## config.mk

```make
export PLATFORM = ihp-sg13g2
export DESIGN_NAME = schoolbook_ctrl
export DESIGN_NICKNAME = d
export VERILOG_FILES = /design/src/rtl/schoolbook_ctrl_pkg.sv /design/src/rtl/schoolbook_out_ser.sv /design/src/rtl/schoolbook_ctrl.sv
export SDC_FILE = /design/constraint.sdc
export NUM_CORES = 1
export LEC_CHECK = 0
export BUFFER_PORTS_ARGS = -buffer_cell sg13g2_buf_2
export CAP_MARGIN = 30
export CORE_AREA = 20 20 315 318
export DETAILED_ROUTE_END_ITERATION = 6
export DIE_AREA = 0 0 335 338
export HOLD_SLACK_MARGIN = 0.03
export PLACE_DENSITY = 0.89
export SLEW_MARGIN = 10
export SYNTH_ARGS = -nofsm -noshare
export SYNTH_HDL_FRONTEND = slang
export SYNTH_SLANG_ARGS = --single-unit
```

## constraint.sdc

```tcl
create_clock -name clk -period 3.6 [get_ports clk]
set_clock_uncertainty 0.1 [all_clocks]
set_input_delay 0 -clock clk [delete_from_list [all_inputs] [get_ports clk]]
set_output_delay 0 -clock clk [all_outputs]
set_load 0.02 [all_outputs]
```

## src/rtl/schoolbook_ctrl_pkg.sv

```systemverilog
// Shared defaults and state encoding for the schoolbook multiplier controller.
// ST_WAIT is only reachable when SCHOOLBOOK_CTRL_CAPTURE_EN is defined.
package schoolbook_ctrl_pkg;

  localparam int N_DEF = 224;
  localparam int W_DEF = 32;

  typedef enum logic [2:0] {
    ST_LOAD  = 3'd0,
    ST_CLEAR = 3'd1,
    ST_RUN   = 3'd2,
    ST_DRAIN = 3'd3,
    ST_WAIT  = 3'd4
  } state_e;

endpackage

```

## src/rtl/schoolbook_out_ser.sv

```systemverilog
// Product serializer: walks a 2N-bit source word by word, LS word first,
// over a valid/ready bus and flags the final word.
module schoolbook_out_ser
  import schoolbook_ctrl_pkg::*;
#(
  parameter int N = N_DEF,
  parameter int W = W_DEF
) (
  input  logic           clk_i,
  input  logic           rst_ni,
  input  logic           valid_i,
  input  logic [2*N-1:0] src_i,
  input  logic           out_ready_i,
  output logic           out_valid_o,
  output logic [W-1:0]   out_data_o,
  output logic           out_last_o,
  output logic           done_o
);

  localparam int NWORDS = (2 * N) / W;
  localparam int IDX_W  = $clog2(NWORDS);

  logic [IDX_W-1:0] idx_q, idx_d;
  logic             fire;

  assign out_valid_o = valid_i;
  assign out_last_o  = valid_i && (idx_q == IDX_W'(NWORDS - 1));
  assign out_data_o  = src_i[int'(idx_q)*W +: W];
  assign fire        = valid_i && out_ready_i;
  assign done_o      = fire && out_last_o;

  always_comb begin
    idx_d = idx_q;
    if (fire) idx_d = out_last_o ? '0 : idx_q + 1'b1;
  end

  always_ff @(posedge clk_i) begin
    if (!rst_ni) idx_q <= '0;
    else         idx_q <= idx_d;
  end

endmodule

```

## src/rtl/schoolbook_ctrl.sv

```systemverilog
// Operand loader, step sequencer and product drain for the bit-serial multiplier.
// Define SCHOOLBOOK_CTRL_CAPTURE_EN to buffer the product so loading overlaps the drain.
//
//  state | meaning
//  LOAD  | accept 2*NW operand words, multiplier held in reset
//  CLEAR | one cycle of multiplier reset with operands stable
//  RUN   | N multiplier steps
//  DRAIN | stream mul_c out (sequential build only)
//  WAIT  | product final, waiting for the result buffer (capture build only)
module schoolbook_ctrl
  import schoolbook_ctrl_pkg::*;
#(
  parameter int N = N_DEF,
  parameter int W = W_DEF
) (
  input  logic           clk,
  input  logic           rst,
  input  logic           in_valid,
  output logic           in_ready,
  input  logic [W-1:0]   in_data,
  output logic           mul_rst,
  output logic [N-1:0]   mul_a,
  output logic [N-1:0]   mul_b,
  input  logic [2*N-1:0] mul_c,
  output logic           out_valid,
  input  logic           out_ready,
  output logic [W-1:0]   out_data,
  output logic           out_last
);

  localparam int NW    = N / W;
  localparam int IDX_W = $clog2(2 * NW);
  localparam int CNT_W = $clog2(N + 1);

  state_e           state_q, state_d;
  logic [IDX_W-1:0] in_idx_q, in_idx_d;
  logic [CNT_W-1:0] run_cnt_q, run_cnt_d;
  logic [N-1:0]     a_q, a_d, b_q, b_d;
  logic             in_fire, ser_valid, ser_done;
  logic [2*N-1:0]   ser_src;
  int               widx;

  assign in_ready = rst && (state_q == ST_LOAD);
  assign in_fire  = in_valid && in_ready;
  assign mul_rst  = rst && (state_q == ST_RUN || state_q == ST_DRAIN || state_q == ST_WAIT);
  assign mul_a    = a_q;
  assign mul_b    = b_q;

`ifdef SCHOOLBOOK_CTRL_CAPTURE_EN
  logic           capture, rbuf_full_q, rbuf_full_d;
  logic [2*N-1:0] rbuf_q;

  // A capture coinciding with the freeing out_last handshake keeps the buffer full.
  assign rbuf_full_d = capture ? 1'b1 : (ser_done ? 1'b0 : rbuf_full_q);
  assign ser_valid   = rst && rbuf_full_q;
  assign ser_src     = rbuf_q;

  always_ff @(posedge clk) begin
    if (!rst) begin
      rbuf_full_q <= 1'b0;
      rbuf_q      <= '0;
    end else begin
      rbuf_full_q <= rbuf_full_d;
      if (capture) rbuf_q <= mul_c;
    end
  end
`else
  assign ser_valid = rst && (state_q == ST_DRAIN);
  assign ser_src   = mul_c;
`endif

  always_comb begin
    state_d   = state_q;
    in_idx_d  = in_idx_q;
    run_cnt_d = run_cnt_q;
    a_d       = a_q;
    b_d       = b_q;
    widx      = int'(in_idx_q);
`ifdef SCHOOLBOOK_CTRL_CAPTURE_EN
    capture   = 1'b0;
`endif
    case (state_q)
      ST_LOAD: begin
        if (in_fire) begin
          if (in_idx_q < IDX_W'(NW)) a_d[widx*W +: W] = in_data;
          else                       b_d[(widx-NW)*W +: W] = in_data;
          if (in_idx_q == IDX_W'(2*NW - 1)) begin
            in_idx_d = '0;
            state_d  = ST_CLEAR;
          end else begin
            in_idx_d = in_idx_q + 1'b1;
          end
        end
      end
      ST_CLEAR: begin
        run_cnt_d = '0;
        state_d   = ST_RUN;
      end
      ST_RUN: begin
        if (run_cnt_q == CNT_W'(N - 1)) begin
          run_cnt_d = '0;
`ifdef SCHOOLBOOK_CTRL_CAPTURE_EN
          // The Nth step lands on this edge, so mul_c is only final one cycle later.
          state_d   = ST_WAIT;
`else
          state_d   = ST_DRAIN;
`endif
        end else begin
          run_cnt_d = run_cnt_q + 1'b1;
        end
      end
      ST_DRAIN: begin
        if (ser_done) state_d = ST_LOAD;
      end
`ifdef SCHOOLBOOK_CTRL_CAPTURE_EN
      ST_WAIT: begin
        if (!rbuf_full_q || ser_done) begin
          capture = 1'b1;
          state_d = ST_LOAD;
        end
      end
`endif
      default: state_d = ST_LOAD;
    endcase
  end

  always_ff @(posedge clk) begin
    if (!rst) begin
      state_q   <= ST_LOAD;
      in_idx_q  <= '0;
      run_cnt_q <= '0;
      a_q       <= '0;
      b_q       <= '0;
    end else begin
      state_q   <= state_d;
      in_idx_q  <= in_idx_d;
      run_cnt_q <= run_cnt_d;
      a_q       <= a_d;
      b_q       <= b_d;
    end
  end

  schoolbook_out_ser #(.N(N), .W(W)) u_out_ser (
    .clk_i       (clk),
    .rst_ni      (rst),
    .valid_i     (ser_valid),
    .src_i       (ser_src),
    .out_ready_i (out_ready),
    .out_valid_o (out_valid),
    .out_data_o  (out_data),
    .out_last_o  (out_last),
    .done_o      (ser_done)
  );

endmodule

```

==> Word-level counts from Yosys, hierarchy flattened <==
Cells that the tools add are included.
{ "classes": {"n_addsub": 6, "n_mul": 0, "div_mod_pow": 0, "order_cmp": 1, "eq_ne": 11, "shift": 5, "mux": 11, "n_bitwise": 1, "reduce_logical": 15} }
{ "ops": {"columns": ["operator", "count"], "rows": [
  ["bitwise mux 224 bit", 2],
  ["variable shift 32 x 33 -> 224 bit, first input constant", 2],
  ["variable part select 32 x 33 -> 224 bit", 2],
  ["variable part select 448 x 10 -> 32 bit", 1],
  ["negator 10 -> 33 bit", 1],
  ["negator 9 -> 33 bit", 1],
  ["one-hot mux 8 bit (2 select lines)", 1],
  ["2-to-1 mux 3 bit", 4],
  ["one-hot mux 3 bit (4 select lines)", 1],
  ["adder 4 x 1 -> 4 bit, second input constant", 2],
  ["adder 8 x 1 -> 8 bit, second input constant", 1],
  ["equality test 4 bit, second input constant", 2],
  ["equality test 8 bit, second input constant", 1],
  ["2-to-1 mux 4 bit", 2],
  ["2-to-1 mux 8 bit", 1],
  ["logical AND 1 bit", 7],
  ["equality test 3 x 2 -> 1 bit, second input constant", 2],
  ["AND reduction 3 bit", 2],
  ["subtractor 4 x 3 -> 5 bit, second input constant", 1],
  ["< comparator 4 x 3 -> 1 bit, second input constant", 1],
  ["!= test 2 x 1 -> 1 bit, second input constant", 2],
  ["!= test 2 bit, second input constant", 2],
  ["AND reduction 4 bit", 1],
  ["equality test 3 x 1 -> 1 bit, second input constant", 1],
  ["other kinds (6)", 7]
]} }
{ "word_totals": {"regBits": 467, "latch_bits": 0, "ramBits": 0, "rom_bits": 0, "inputBits": 484, "output_inout_bits": 484, "elab_cells": 56, "mem_count": 0} }

==> Logic depth before layout (Yosys ltp) <==
Gate-level depths: netlist of the first run.
{ "logic_depth": {"ltp_word": 6, "ltp_mapped": 9, "mapped_depth_nobuf": 4} }

==> By module <==
Synthesis of the first run repeated with hierarchy kept, for this count alone.
{ "hier_totals": {"cells_unflattened": 2740, "hier_area_um2": 44948.6} }
{ "by_module_without_submodules": {"columns": ["module", "instances", "cells_per_inst", "area_per_inst_um2", "seq_area_each_um2"], "rows": [
  ["schoolbook_ctrl", 1, 2053, 36226.3, 22632.8],
  ["schoolbook_out_ser", 1, 687, 8722.3, 196.0]
]} }

==> Worst setup path after synthesis of the first run <==
OpenSTA, ideal clock, no wires.
{ "synth_path": {"path_kind": "flip-flop to flip-flop", "startpoint": "reg state_q[0]", "endpoint": "reg b_q[152] (netlist: mul_b[152])", "setup_ns": 0.126, "arrival_time_ns": 1.038, "t_required_ns": 3.374, "path_slack_ns": 2.336, "path_stages_with_launch": 10, "path_buffers": 5, "synth_period_minus_slack_ns": 1.264, "cell_sequence": "dfrbpq_1 buf_8 or2_1 buf_4 buf_8 nor4_1 buf_4 buf_8 nand2b_1 a21oi_1"} }
{ "synth_via": {"elab_chain_cells": 4} }
{ "synth_rtl": {"columns": ["item", "line_no", "rtl"], "rows": [
  ["from (decl)", "schoolbook_ctrl.sv:35", "state_e state_q, state_d;"],
  ["from (signal assigned)", "schoolbook_ctrl.sv:135", "state_q <= state_d;"],
  ["logical NOT 3 bit (*)", "schoolbook_ctrl.sv:43, schoolbook_ctrl.sv:82", null],
  ["logical AND 1 bit", "schoolbook_ctrl.sv:43", "assign in_ready = rst && (state_q == ST_LOAD);"],
  ["logical AND 1 bit", "schoolbook_ctrl.sv:44", "assign in_fire = in_valid && in_ready;"],
  ["AND reduction 3 bit (no source line) (*)", null, null],
  ["to (signal assigned)", "schoolbook_ctrl.sv:133", "b_q <= '0;"],
  ["to (signal assigned)", "schoolbook_ctrl.sv:139", "b_q <= b_d;"],
  ["to (decl)", "schoolbook_ctrl.sv:38", "logic [N-1:0] a_q, a_d, b_q, b_d;"]
]} }
Every way passes the cells marked *; elsewhere a longest branch is shown, timed or not.
A chain may end at the register's enable or synchronous reset.

==> Final worst setup path of the first run <==
{ "layout_path": {"startpoint": "reg u_out_ser.idx_q[1]", "endpoint": "out out_data[18]"} }
{ "layout_via": {"elab_chain_cells": 1} }
{ "layout_rtl": {"columns": ["item", "line_no", "rtl"], "rows": [
  ["from (decl)", "schoolbook_out_ser.sv:23", "logic [IDX_W-1:0] idx_q, idx_d;"],
  ["from (signal assigned)", "schoolbook_out_ser.sv:39", "else idx_q <= idx_d;"],
  ["variable part select 448 x 10 -> 32 bit", "schoolbook_out_ser.sv:28", "assign out_data_o = src_i[int'(idx_q)*W +: W];"],
  ["to (decl)", "schoolbook_ctrl.sv:27", "output logic [W-1:0] out_data,"]
]} }
Every way passes these cells.

==> insert_results.sql, run 1 <==
INSERT INTO impl_metrics (metric_group, metric, value, unit) VALUES
('power', 'pwr_density_cell', '211', 'mW/mm^2'),
('finish', 'number_of_standard_cells_in_the_layout_taps_in_and_fillers_out', '4241', ''),
('finish', 'final_core_utilization', '0.699', ''),
('cts', 'clock_tree_from_tritoncts', 'built', ''),
('route', 'detail_route.wl_per_cell', '40.8', 'um'),
('route', 'detail_route.iter0.violations', '2861', ''),
('critical_path', 'setup.worst_path.end_class', 'output port', ''),
('critical_path', 'startpoint_type', 'flop', ''),
('logic_synthesis', 'ys.warnings.count', '1', ''),
('finish', 'fraction_of_layout_instances_using_a_drive_strength_above_1', '0.249', ''),
('grt', 'grt_first_pass_wirelength', '234000', 'um'),
('cts', 'cts_inserted_buffers', '76', ''),
('finish', 'final_common_cell', 'sg13g2_buf_2', ''),
('die', 'chip_height', '338', 'um'),
('logic_synthesis', 'synthesis.instances', '2640', ''),
('logic_synthesis', 'synth_ff_type', 'sg13g2_dfrbpq_1', ''),
('timing', 'drv_fanout', '1', ''),
('finish', 'fillCellCount', '3848', ''),
('cts', 'clock_sink_count', '466', ''),
('logic_synthesis', 'ys_types', '32', ''),
('timing', 'slew_violations', '0', ''),
('placement', 'placed_cells', '4123', ''),
('route', 'route.detailed.vias_per_inst', '6.32', ''),
('logic_synthesis', 'proportion_of_synthesized_chip_area_in_sequential_cells', '0.503', ''),
('logic_synthesis', 'average_cell_area_after_synthesis', '17.2', 'um^2'),
('die', 'fp.dieW', '335', 'um'),
('timing', 'totalNegativeSetupSlack', '0', 'ns'),
('timing', 'hold_viol', '0', ''),
('timing', 'maxSlewHeadroom', '0.639', ''),
('finish', 'final_net_count', '4720', ''),
('worst_hold_path', 'min-delay-path-class', 'flop to flop', ''),
('timing', 'max_freq', '388', 'MHz'),
('critical_path', 'critical_path_peak_fanout', '8', ''),
('status', 'violations_in_the_final_reports', 'max-fanout violations', ''),
('placement', 'place.gp.congestion', '0.740', ''),
('route', 'drt_wl_total', '173000', 'um'),
('die', 'rows', '78', ''),
('timing', 'period_needed', '2.58', 'ns'),
('cts', 'cts.path.max_buffers', '3', ''),
('die', 'placeableCoreArea', '0.0869', 'mm^2'),
('cts', 'cts-resized-gates', '0', ''),
('cts', 'insertion_delay', '0.31', 'ns'),
('timing', 'total_of_endpoints_with_negative_setup_slack_in_the_final_report', '0', ''),
('die', 'taps', '0', ''),
('finish', 'layout.cells.most_common_list', '969 x sg13g2_buf_2, 466 x sg13g2_dfrbpq_1, 466 x sg13g2_tiehi', ''),
('cts', 'cts.htree.levels', '4', ''),
('power', 'cellLeakagePower', '2080', 'nW'),
('run', 'cap_viol_max_count', '0', ''),
('status', 'run_status', 'finished, violations left', ''),
('grt', 'largest_net_degree_at_the_start_of_global_routing', '17', ''),
('route', 'num_vias', '26800', ''),
('placement', 'dp_hpwl', '139000', 'um'),
('grt', 'groute.usage.overall', '0.191', ''),
('grt', 'number_of_antenna_violations_at_the_first_check_in_global_routing', '2', ''),
('route', 'antenna_violating_nets_post_route', '0', ''),
('grt', 'grt-ovfl-total', '0', ''),
('placement', 'port_buffers', '967', ''),
('cts', 'cts_root_buf', 'sg13g2_buf_16', ''),
('finish', 'synthToLayoutAreaGrowth', '34.0', '%'),
('timing', 'timing_worst_slew_pin_value', '0.906', 'ns'),
('route', 'drc', '0', ''),
('route', 'drt-pass1-iter-count', '7', ''),
('die', 'design.die.area', '0.113', 'mm^2'),
('critical_path', 'worst-endpoint-required', '3.50', 'ns'),
('timing', 'unrepaired_setup_endpoints_after_global_routing', 'false', ''),
('logic_synthesis', 'netlist_area', '0.0454', 'mm^2'),
('cts', 'path_clk_slew', '0.03', 'ns'),
('critical_path', 'criticalPathCategory', 'flop to output port', ''),
('power', 'ir_drop', '6960', 'uV'),
('logic_synthesis', 'yosys_register_bits', '466', ''),
('die', 'ioPinCount', '968', ''),
('critical_path', 'worst-endpoint-arrival', '2.48', 'ns'),
('die', 'initial_utilization', '0.522', ''),
('grt', 'first_global_vias', '25800', ''),
('timing', 'final_min_period_over_clock_period', '0.716', '');
-- layer usage --
layer   track usage  routed length [um]
Metal2        0.406               72500
Metal3        0.325               81800
Metal4       0.0290               15000
Metal5       0.0146                3900
-- final cells by class --
type | instances | area (um^2) | area share
tie | 466 | 3380 | 0.0557
inverter | 41 | 227 | 0.00373
multi-input combinational | 1803 | 18500 | 0.304
clock buffer | 82 | 3720 | 0.0612
sequential | 466 | 22800 | 0.376
antenna | 1 | 5.44 | 0.0000896
timing repair buffer | 1382 | 12100 | 0.199
-- per-stage QoR --
step	hold slack [ns]	total power, mW	setup slack, ns	area [um^2]
2_1_floorplan	0.0104	7.49	2.34	48700
3_3_place_gp	0.107	7.87	1.44	56500
3_5_place_dp	0.114	7.88	1.33	56500
4_1_cts	0.171	12.8	1.12	60800
5_1_grt	0.188	13.1	0.993	60800
6_report	0.189	12.8	1.02	60800
-- report_power, final --
group          switching [mW]  internal [mW]
sequential             0.0233           7.08
combinational           0.507          0.292
clock                    1.64           3.31
-- cell usage after synthesis, types with 51 or more instances --
master,number,area share
sg13g2_nand2b_1,232,0.046
sg13g2_nand3_1,238,0.048
sg13g2_mux2_1,66,0.026
sg13g2_o21ai_1,237,0.047
sg13g2_a22oi_1,67,0.016
sg13g2_buf_1,180,0.029
sg13g2_buf_2,51,0.010
sg13g2_dfrbpq_1,466,0.50
sg13g2_mux4_1,63,0.053
sg13g2_buf_8,67,0.035
sg13g2_a21oi_1,268,0.054
sg13g2_nand2_1,463,0.074
-- critical path: stages, from the launching register on --
cell and delay (ns):
sg13g2_dfrbpq_1 0.19, sg13g2_buf_1 0.18, sg13g2_buf_1 0.23, sg13g2_buf_1 0.21
sg13g2_buf_1 0.25, sg13g2_buf_1 0.27, sg13g2_mux2_1 0.17, sg13g2_a221oi_1 0.07
sg13g2_a21o_1 0.13, sg13g2_a22oi_1 0.28, sg13g2_buf_2 0.19
-- cell families after synthesis --
group	Yosys count	share of synthesized area
AO/OA/AOI/OAI	641	0.138
XOR/XNOR	2	0.000640
buffers and inverters	370	0.0888
flip-flops	466	0.503
multiplexers	129	0.0793
other	1	0.000160
AND/OR/NAND/NOR	1031	0.190
-- flip-flops by register name, summed over array words and instances, names as in the netlist --
signal,cells
mul_a,224
run_cnt_q,8
state_q,2
in_idx_q,4
mul_b,224
u_out_ser.idx_q,4
-- worst paths after layout --
path | startpoint | to | slack, ns | cells past startpoint
setup / recovery | u_out_ser.idx_q[1] | out_data[18] | 1.02 | 10
hold / removal | mul_b[92] | mul_b[92] | 0.19 | 2
setup reg to reg | state_q[1] | mul_b[99] | 1.24 | 7
hold reg to reg | mul_b[92] | mul_b[92] | 0.19 | 2
-- what timing repair did --
item	in CTS	in global routing
hold buffers	35	0
setup buffers	0	0
endpoints found under the hold margin	202	0
No activity file was read; power rests on OpenSTA's default activity.
==> inputs of run 2 (changes only) <==
--- a/config.mk
+++ b/config.mk
@@ -7,11 +7,11 @@
 export LEC_CHECK = 0
 export BUFFER_PORTS_ARGS = -buffer_cell sg13g2_buf_2
 export CAP_MARGIN = 30
-export CORE_AREA = 20 20 315 318
+export CORE_AREA = 20 20 332 335
 export DETAILED_ROUTE_END_ITERATION = 6
-export DIE_AREA = 0 0 335 338
+export DIE_AREA = 0 0 352 355
 export HOLD_SLACK_MARGIN = 0.03
-export PLACE_DENSITY = 0.89
+export PLACE_DENSITY = 0.85
 export SLEW_MARGIN = 10
 export SYNTH_ARGS = -nofsm -noshare
 export SYNTH_HDL_FRONTEND = slang
==> constraint.sdc (replaced) <==
create_clock -name clk -period 2.05 [get_ports clk]
set_clock_uncertainty 0.1 [all_clocks]
set_input_delay 0 -clock clk [delete_from_list [all_inputs] [get_ports clk]]
set_output_delay 0 -clock clk [all_outputs]
set_load 0.02 [all_outputs]
==> run 2 against run 1 <==
Compared with the run above:
- the run still ends with max-fanout violations unresolved
- non-clock buffer count increased by 52
- highest routed layer unchanged
- count of clock-buffer cells in the layout did not move
- worst hold slack better by 0.0016 ns
- largest power group unchanged
- die area rose by 10%
- global-route usage shrank 1.7 points
==> insert_results.sql, run 2 (synthesis results as in run 1) <==
INSERT INTO impl_metrics (metric_group, metric, value, unit) VALUES
('grt', 'groute.usage.overall', '0.174', ''),
('cts', 'insertion_delay', '0.31', 'ns'),
('placement', 'placed_cells', '4175', ''),
('grt', 'largest_net_degree_at_the_start_of_global_routing', '17', ''),
('timing', 'max_freq', '504', 'MHz'),
('placement', 'place.gp.congestion', '0.835', ''),
('critical_path', 'critical_path_peak_fanout', '8', ''),
('power', 'total_power', '22.6', 'mW'),
('cts', 'clock_tree_from_tritoncts', 'built', ''),
('timing', 'maxSlewHeadroom', '0.821', ''),
('die', 'ioPinCount', '968', ''),
('grt', 'grt-ovfl-total', '0', ''),
('critical_path', 'worst-endpoint-arrival', '1.88', 'ns'),
('run', 'cap_viol_max_count', '0', ''),
('timing', 'final_min_period_over_clock_period', '0.968', ''),
('finish', 'fraction_of_layout_instances_using_a_drive_strength_above_1', '0.261', ''),
('critical_path', 'startpoint_type', 'flop', ''),
('route', 'drt-pass1-iter-count', '5', ''),
('timing', 'slew_violations', '0', ''),
('route', 'route.detailed.vias_per_inst', '6.12', ''),
('timing', 'total_of_endpoints_with_negative_setup_slack_in_the_final_report', '0', ''),
('power', 'ir_drop', '7550', 'uV'),
('critical_path', 'criticalPathCategory', 'flop to output port', ''),
('die', 'placeableCoreArea', '0.0966', 'mm^2'),
('timing', 'hold_viol', '0', ''),
('cts', 'clock_sink_count', '466', ''),
('status', 'violations_in_the_final_reports', 'max-fanout violations', ''),
('cts', 'cts_root_buf', 'sg13g2_buf_16', ''),
('die', 'fp.dieW', '352', 'um'),
('die', 'rows', '82', ''),
('timing', 'period_needed', '1.98', 'ns'),
('cts', 'path_clk_slew', '0.02', 'ns'),
('critical_path', 'worst-endpoint-required', '1.95', 'ns'),
('timing', 'totalNegativeSetupSlack', '0', 'ns'),
('status', 'run_status', 'finished, violations left', ''),
('worst_hold_path', 'min-delay-path-class', 'flop to flop', ''),
('route', 'drc', '0', ''),
('finish', 'final_common_cell', 'sg13g2_buf_2', ''),
('finish', 'layout.cells.most_common_list', '1,017 x sg13g2_buf_2, 466 x sg13g2_tiehi, 464 x sg13g2_dfrbpq_1', ''),
('finish', 'final_net_count', '4772', ''),
('grt', 'number_of_antenna_violations_at_the_first_check_in_global_routing', '1', ''),
('timing', 'drv_fanout', '1', ''),
('grt', 'grt_first_pass_wirelength', '237000', 'um'),
('cts', 'cts.htree.levels', '4', ''),
('route', 'drt_wl_total', '175000', 'um'),
('route', 'antenna_violating_nets_post_route', '0', ''),
('power', 'cellLeakagePower', '2640', 'nW'),
('die', 'initial_utilization', '0.470', ''),
('cts', 'cts.path.max_buffers', '3', ''),
('die', 'design.die.area', '0.125', 'mm^2'),
('finish', 'final_core_utilization', '0.636', ''),
('die', 'chip_height', '355', 'um'),
('route', 'detail_route.wl_per_cell', '40.6', 'um'),
('route', 'num_vias', '26300', ''),
('placement', 'dp_hpwl', '143000', 'um'),
('placement', 'port_buffers', '967', ''),
('power', 'pwr_density_cell', '368', 'mW/mm^2'),
('route', 'detail_route.iter0.violations', '2089', ''),
('critical_path', 'setup.worst_path.end_class', 'output port', ''),
('die', 'taps', '0', ''),
('timing', 'timing_worst_slew_pin_value', '0.448', 'ns'),
('finish', 'number_of_standard_cells_in_the_layout_taps_in_and_fillers_out', '4293', ''),
('timing', 'holdWs', '0.190', 'ns'),
('grt', 'first_global_vias', '26000', ''),
('finish', 'synthToLayoutAreaGrowth', '35.3', '%'),
('cts', 'cts_inserted_buffers', '76', '');
-- run 2: changes by cell type in the layout (fill, tap and decap cells not counted), moves of 2 or more --
cell             previous run  this run
sg13g2_buf_2              969      1017
sg13g2_buf_8                0         7
sg13g2_dfrbpq_1           466       464
sg13g2_dfrbpq_2             0         2
sg13g2_buf_4                0         4
sg13g2_buf_1              378       371
-- run 2: final cells by class --
class / instances / area (um^2)
inverters: 41 / 227
fillers: 4626 / 35200
diodes: 1 / 5.44
flip-flops and latches: 466 / 22800
tie cells: 466 / 3380
repair buffers: 1434 / 12700
clock buffers: 82 / 3720
multi-input cells: 1803 / 18500
-- run 2: metrics by stage --
step / instance area, um^2 / setup WS (ns)
finish: 61400 / 0.0652
global route: 61400 / -0.0144
CTS: 61300 / 0.00614
detailed placement: 57000 / 0.204
global placement: 57000 / 0.339
floorplan: 48700 / 0.786
-- run 2: worst paths after layout --
path / endpoint / cells past startpoint / slack, ns / from
min reg2reg: mul_a[7] / 2 / 0.19 / mul_a[7]
max reg2reg: mul_b[28] / 9 / 0.24 / state_q[1]
max: out_data[15] / 8 / 0.07 / u_out_ser.idx_q[0]
min: mul_a[7] / 2 / 0.19 / mul_a[7]
-- run 2: timing repair --
action | CTS | global route
resized for setup | 3 | 14
pin swaps | 3 | 3
hold buffers | 35 | 0
setup endpoints to repair | 10 | 10
setup buffers | 0 | 0
hold endpoints to repair | 224 | 0
-- run 2: where the power goes --
part	total [mW]	internal, mW	switching (mW)
Sequential	12.5	12.4	0.0450
Clock	8.70	5.81	2.89
Combinational	1.39	0.519	0.872
-- run 2: worst max-delay path, stage by stage, from the launching register on --
cell and delay, ns:
sg13g2_dfrbpq_2 0.24, sg13g2_buf_4 0.15, sg13g2_buf_2 0.09, sg13g2_buf_2 0.14
sg13g2_mux2_1 0.19, sg13g2_nand3_1 0.10, sg13g2_a21o_1 0.14, sg13g2_a22oi_1 0.30
sg13g2_buf_2 0.20
-- run 2: metal layers --
metal | track usage | vias up | part of all wire | wire length [um]
Metal1 | - | 12400 | - | -
Metal2 | 0.338 | 12200 | 0.39 | 68300
Metal3 | 0.324 | 1513 | 0.51 | 89100
Metal5 | 0.0201 | - | 0.032 | 5620
Metal4 | 0.0141 | 161 | 0.066 | 11500
==> inputs of run 3 (changes only) <==
--- a/config.mk
+++ b/config.mk
@@ -6,7 +6,6 @@
 export NUM_CORES = 1
 export LEC_CHECK = 0
 export BUFFER_PORTS_ARGS = -buffer_cell sg13g2_buf_2
-export CAP_MARGIN = 30
 export CORE_AREA = 20 20 332 335
 export DETAILED_ROUTE_END_ITERATION = 6
 export DIE_AREA = 0 0 352 355
==> constraint.sdc (replaced) <==
create_clock -name clk -period 2.05 [get_ports clk]
set_clock_uncertainty 0.1 [all_clocks]
set_input_delay 0.205 -clock clk [delete_from_list [all_inputs] [get_ports clk]]
set_output_delay 0.205 -clock clk [all_outputs]
set_load 0.02 [all_outputs]
==> run 3 against run 2 <==
Compared with the run above:
- the run ends with max-fanout violations, negative setup slack unresolved
- setup slack worse by 0.090 ns
- flip-flop and latch count stayed put
- final cell count hardly changed
- via count is 0.93% higher
- clock power hardly changed
- core utilization is 0.10 points higher
- maximum frequency is 4.3% lower
- cell area is 0.16% higher
- sequential share of layout area is 0.058 points lower
- count of clock-buffer cells in the layout stayed put
- critical endpoint unchanged
- largest power group unchanged
==> insert_results.sql, run 3 (synthesis results as in run 1) <==
INSERT INTO impl_metrics (metric_group, metric, value, unit) VALUES
('placement', 'dp_slack', '0.159', 'ns'),
('timing', 'slew_violations', '0', ''),
('route', 'detail_route.wl_per_cell', '41.0', 'um'),
('status', 'run_status', 'finished, violations left', ''),
('critical_path', 'timing.critical_path.buf_inv', '4', ''),
('placement', 'port_buffers', '967', ''),
('route', 'detailroute.wirelength.metal4', '10200', 'um'),
('critical_path', 'cp_cell_sequence', 'buf_8 > buf_8 > buf_2 > mux2_1 > a221oi_1 > a21o_1 > a22oi_1 > buf_2', ''),
('route', 'num_vias', '26500', ''),
('timing', 'drv_fanout', '1', ''),
('placement', 'place.gp.congestion', '0.787', ''),
('finish', 'synthToLayoutAreaGrowth', '35.5', '%'),
('grt', 'first_global_vias', '26200', ''),
('route', 'antenna_violating_nets_post_route', '0', ''),
('timing', 'totalNegativeSetupSlack', '-0.0372', 'ns'),
('worst_hold_path', 'hold_start', 'in_data[28]', ''),
('finish', 'final_core_utilization', '0.637', ''),
('route', 'drt_wl_total', '176000', 'um'),
('die', 'ioPinCount', '968', ''),
('critical_path', 'slowest_stage', 'sg13g2_a22oi_1', ''),
('cts', 'clock_sink_count', '466', ''),
('die', 'chip_height', '355', 'um'),
('worst_hold_path', 'hold-path-cell-count', '3', ''),
('power', 'ir_drop', '10800', 'uV'),
('route', 'wl_metal3', '90700', 'um'),
('cts', 'cts.path.max_buffers', '3', ''),
('route', 'drt-pass1-iter-count', '5', ''),
('cts', 'path_clk_slew', '0.03', 'ns'),
('worst_hold_path', 'end_point_of_the_worst_hold_path', 'mul_b[60]', ''),
('route', 'detail_route.iter0.violations', '2372', ''),
('timing', 'holdWs', '0.0738', 'ns'),
('finish', 'layout.cells.most_common_list', '1,028 x sg13g2_buf_2, 466 x sg13g2_tiehi, 464 x sg13g2_dfrbpq_1', ''),
('timing', 'period_needed', '2.07', 'ns'),
('power', 'pwr_density_cell', '368', 'mW/mm^2'),
('run', 'cap_viol_max_count', '0', ''),
('route', 'drt-metal2-wl', '69900', 'um'),
('cts', 'cts_inserted_buffers', '76', ''),
('critical_path', 'r2r_start', 'in_idx_q[1]', ''),
('timing', 'setup_slack', '-0.0244', 'ns'),
('critical_path', 'register_to_register_path_depth', '8', ''),
('route', 'route.detailed.vias_per_inst', '6.18', ''),
('critical_path', 'worst-endpoint-arrival', '1.77', 'ns'),
('die', 'design.die.area', '0.125', 'mm^2'),
('timing', 'hold_viol', '0', ''),
('grt', 'groute.usage.overall', '0.175', ''),
('route', 'drc', '0', ''),
('critical_path', 'ff2ff_setup_slack', '0.16', 'ns'),
('timing', 'unrepaired_setup_endpoints_after_global_routing', 'true', ''),
('finish', 'final_common_cell', 'sg13g2_buf_2', ''),
('placement', 'dp_hpwl', '145000', 'um'),
('die', 'fp.dieW', '352', 'um'),
('critical_path', 'critical_path_peak_fanout', '8', ''),
('grt', 'largest_net_degree_at_the_start_of_global_routing', '17', ''),
('timing', 'maxSlewHeadroom', '0.818', ''),
('cts', 'insertion_delay', '0.32', 'ns'),
('critical_path', 'setup.worst_path.end_class', 'output port', ''),
('critical_path', 'family_with_the_most_delay_on_the_worst_path', 'buffers and inverters', ''),
('die', 'placeableCoreArea', '0.0966', 'mm^2'),
('timing', 'final_min_period_over_clock_period', '1.01', ''),
('grt', 'grt-ovfl-total', '0', ''),
('worst_hold_path', 'min-delay-path-class', 'input pin to flop', ''),
('grt', 'number_of_antenna_violations_at_the_first_check_in_global_routing', '1', ''),
('critical_path', 'regToRegEndpoint', 'mul_a[121]', ''),
('cts', 'cts_root_buf', 'sg13g2_buf_16', ''),
('power', 'cellLeakagePower', '2650', 'nW'),
('finish', 'fraction_of_layout_instances_using_a_drive_strength_above_1', '0.269', ''),
('cts', 'clock_tree_from_tritoncts', 'built', ''),
('die', 'taps', '0', ''),
('cts', 'cts.htree.levels', '4', ''),
('timing', 'timing_worst_slew_pin_value', '0.457', 'ns'),
('timing', 'max_freq', '482', 'MHz'),
('critical_path', 'worst-endpoint-required', '1.75', 'ns'),
('timing', 'total_of_endpoints_with_negative_setup_slack_in_the_final_report', '2', ''),
('die', 'rows', '82', ''),
('critical_path', 'cpPeakStageDelay', '0.33', 'ns'),
('finish', 'final_net_count', '4769', ''),
('grt', 'grt_first_pass_wirelength', '237000', 'um'),
('critical_path', 'startpoint_type', 'flop', ''),
('die', 'initial_utilization', '0.470', ''),
('status', 'violations_in_the_final_reports', 'max-fanout violations, negative setup slack', ''),
('critical_path', 'criticalPathCategory', 'flop to output port', '');
==> run 3: metal layers <==
| layer | part of all wire | up-vias | track usage |
|---|---|---|---|
| Metal3 | 0.52 | 1495 | 0.330 |
| Metal4 | 0.058 | 196 | 0.0126 |
| Metal1 | - | 12400 | - |
| Metal2 | 0.40 | 12400 | 0.338 |
| Metal5 | 0.029 | - | 0.0173 |
==> run 3: what timing repair did <==
action | in CTS | in global routing
setup endpoints to repair | 29 | 17
hold endpoints to repair | 68 | 6
hold buffers | 21 | 2
resized for setup | 24 | 21
setup buffers | 2 | 4
gates cloned | 0 | 0
pin swaps | 7 | 8
==> run 3: worst min-delay path, delay by kind of cell <==
kind	cells	cell delay, ns
AOI/OAI and AO/OA	1	0.04
buffers and inverters	1	0.13
and+or+nand+nor	1	0.06
==> run 3: where the power goes <==
part	total, mW	internal (mW)	switching, mW
Clock	8.73	5.81	2.92
Combinational	1.41	0.516	0.889
Sequential	12.5	12.4	0.0452
Total	22.6	18.7	3.86
==> run 3: worst max path at each step <==
stage | startpoint | endpoint | slack (ns) | cells past startpoint
final | u_out_ser.idx_q[1] | out_data[15] | -0.02 | 8
after floorplan | u_out_ser.idx_q[0] | out_data[10] | 0.68 | 6
after global placement | u_out_ser.idx_q[0] | out_data[3] | 0.19 | 7
after global routing | u_out_ser.idx_q[1] | out_data[24] | -0.03 | 8
after CTS | u_out_ser.idx_q[1] | out_data[2] | -0.002 | 8
after detailed placement | u_out_ser.idx_q[0] | out_data[6] | 0.16 | 8
==> run 3: through the flow <==
| step | instances | power [mW] | cell area [um^2] |
|---|---|---|---|
| 2_1_floorplan | 3105 | 13.1 | 48700 |
| 3_3_place_gp | 4176 | 13.8 | 57200 |
| 3_5_place_dp | 4178 | 13.9 | 57200 |
| 4_1_cts | 4283 | 22.5 | 61300 |
| 5_1_grt | 4290 | 23.0 | 61500 |
| 6_report | 4290 | 22.6 | 61500 |
==> run 3: final cells by class <==
type	instances	area, um^2
antenna	1	5.44
clock buffer	82	3720
fill	4580	35100
inverter	41	229
multi-input combinational	1803	18500
sequential	466	22800
tie	466	3380
timing repair buffer	1431	12800
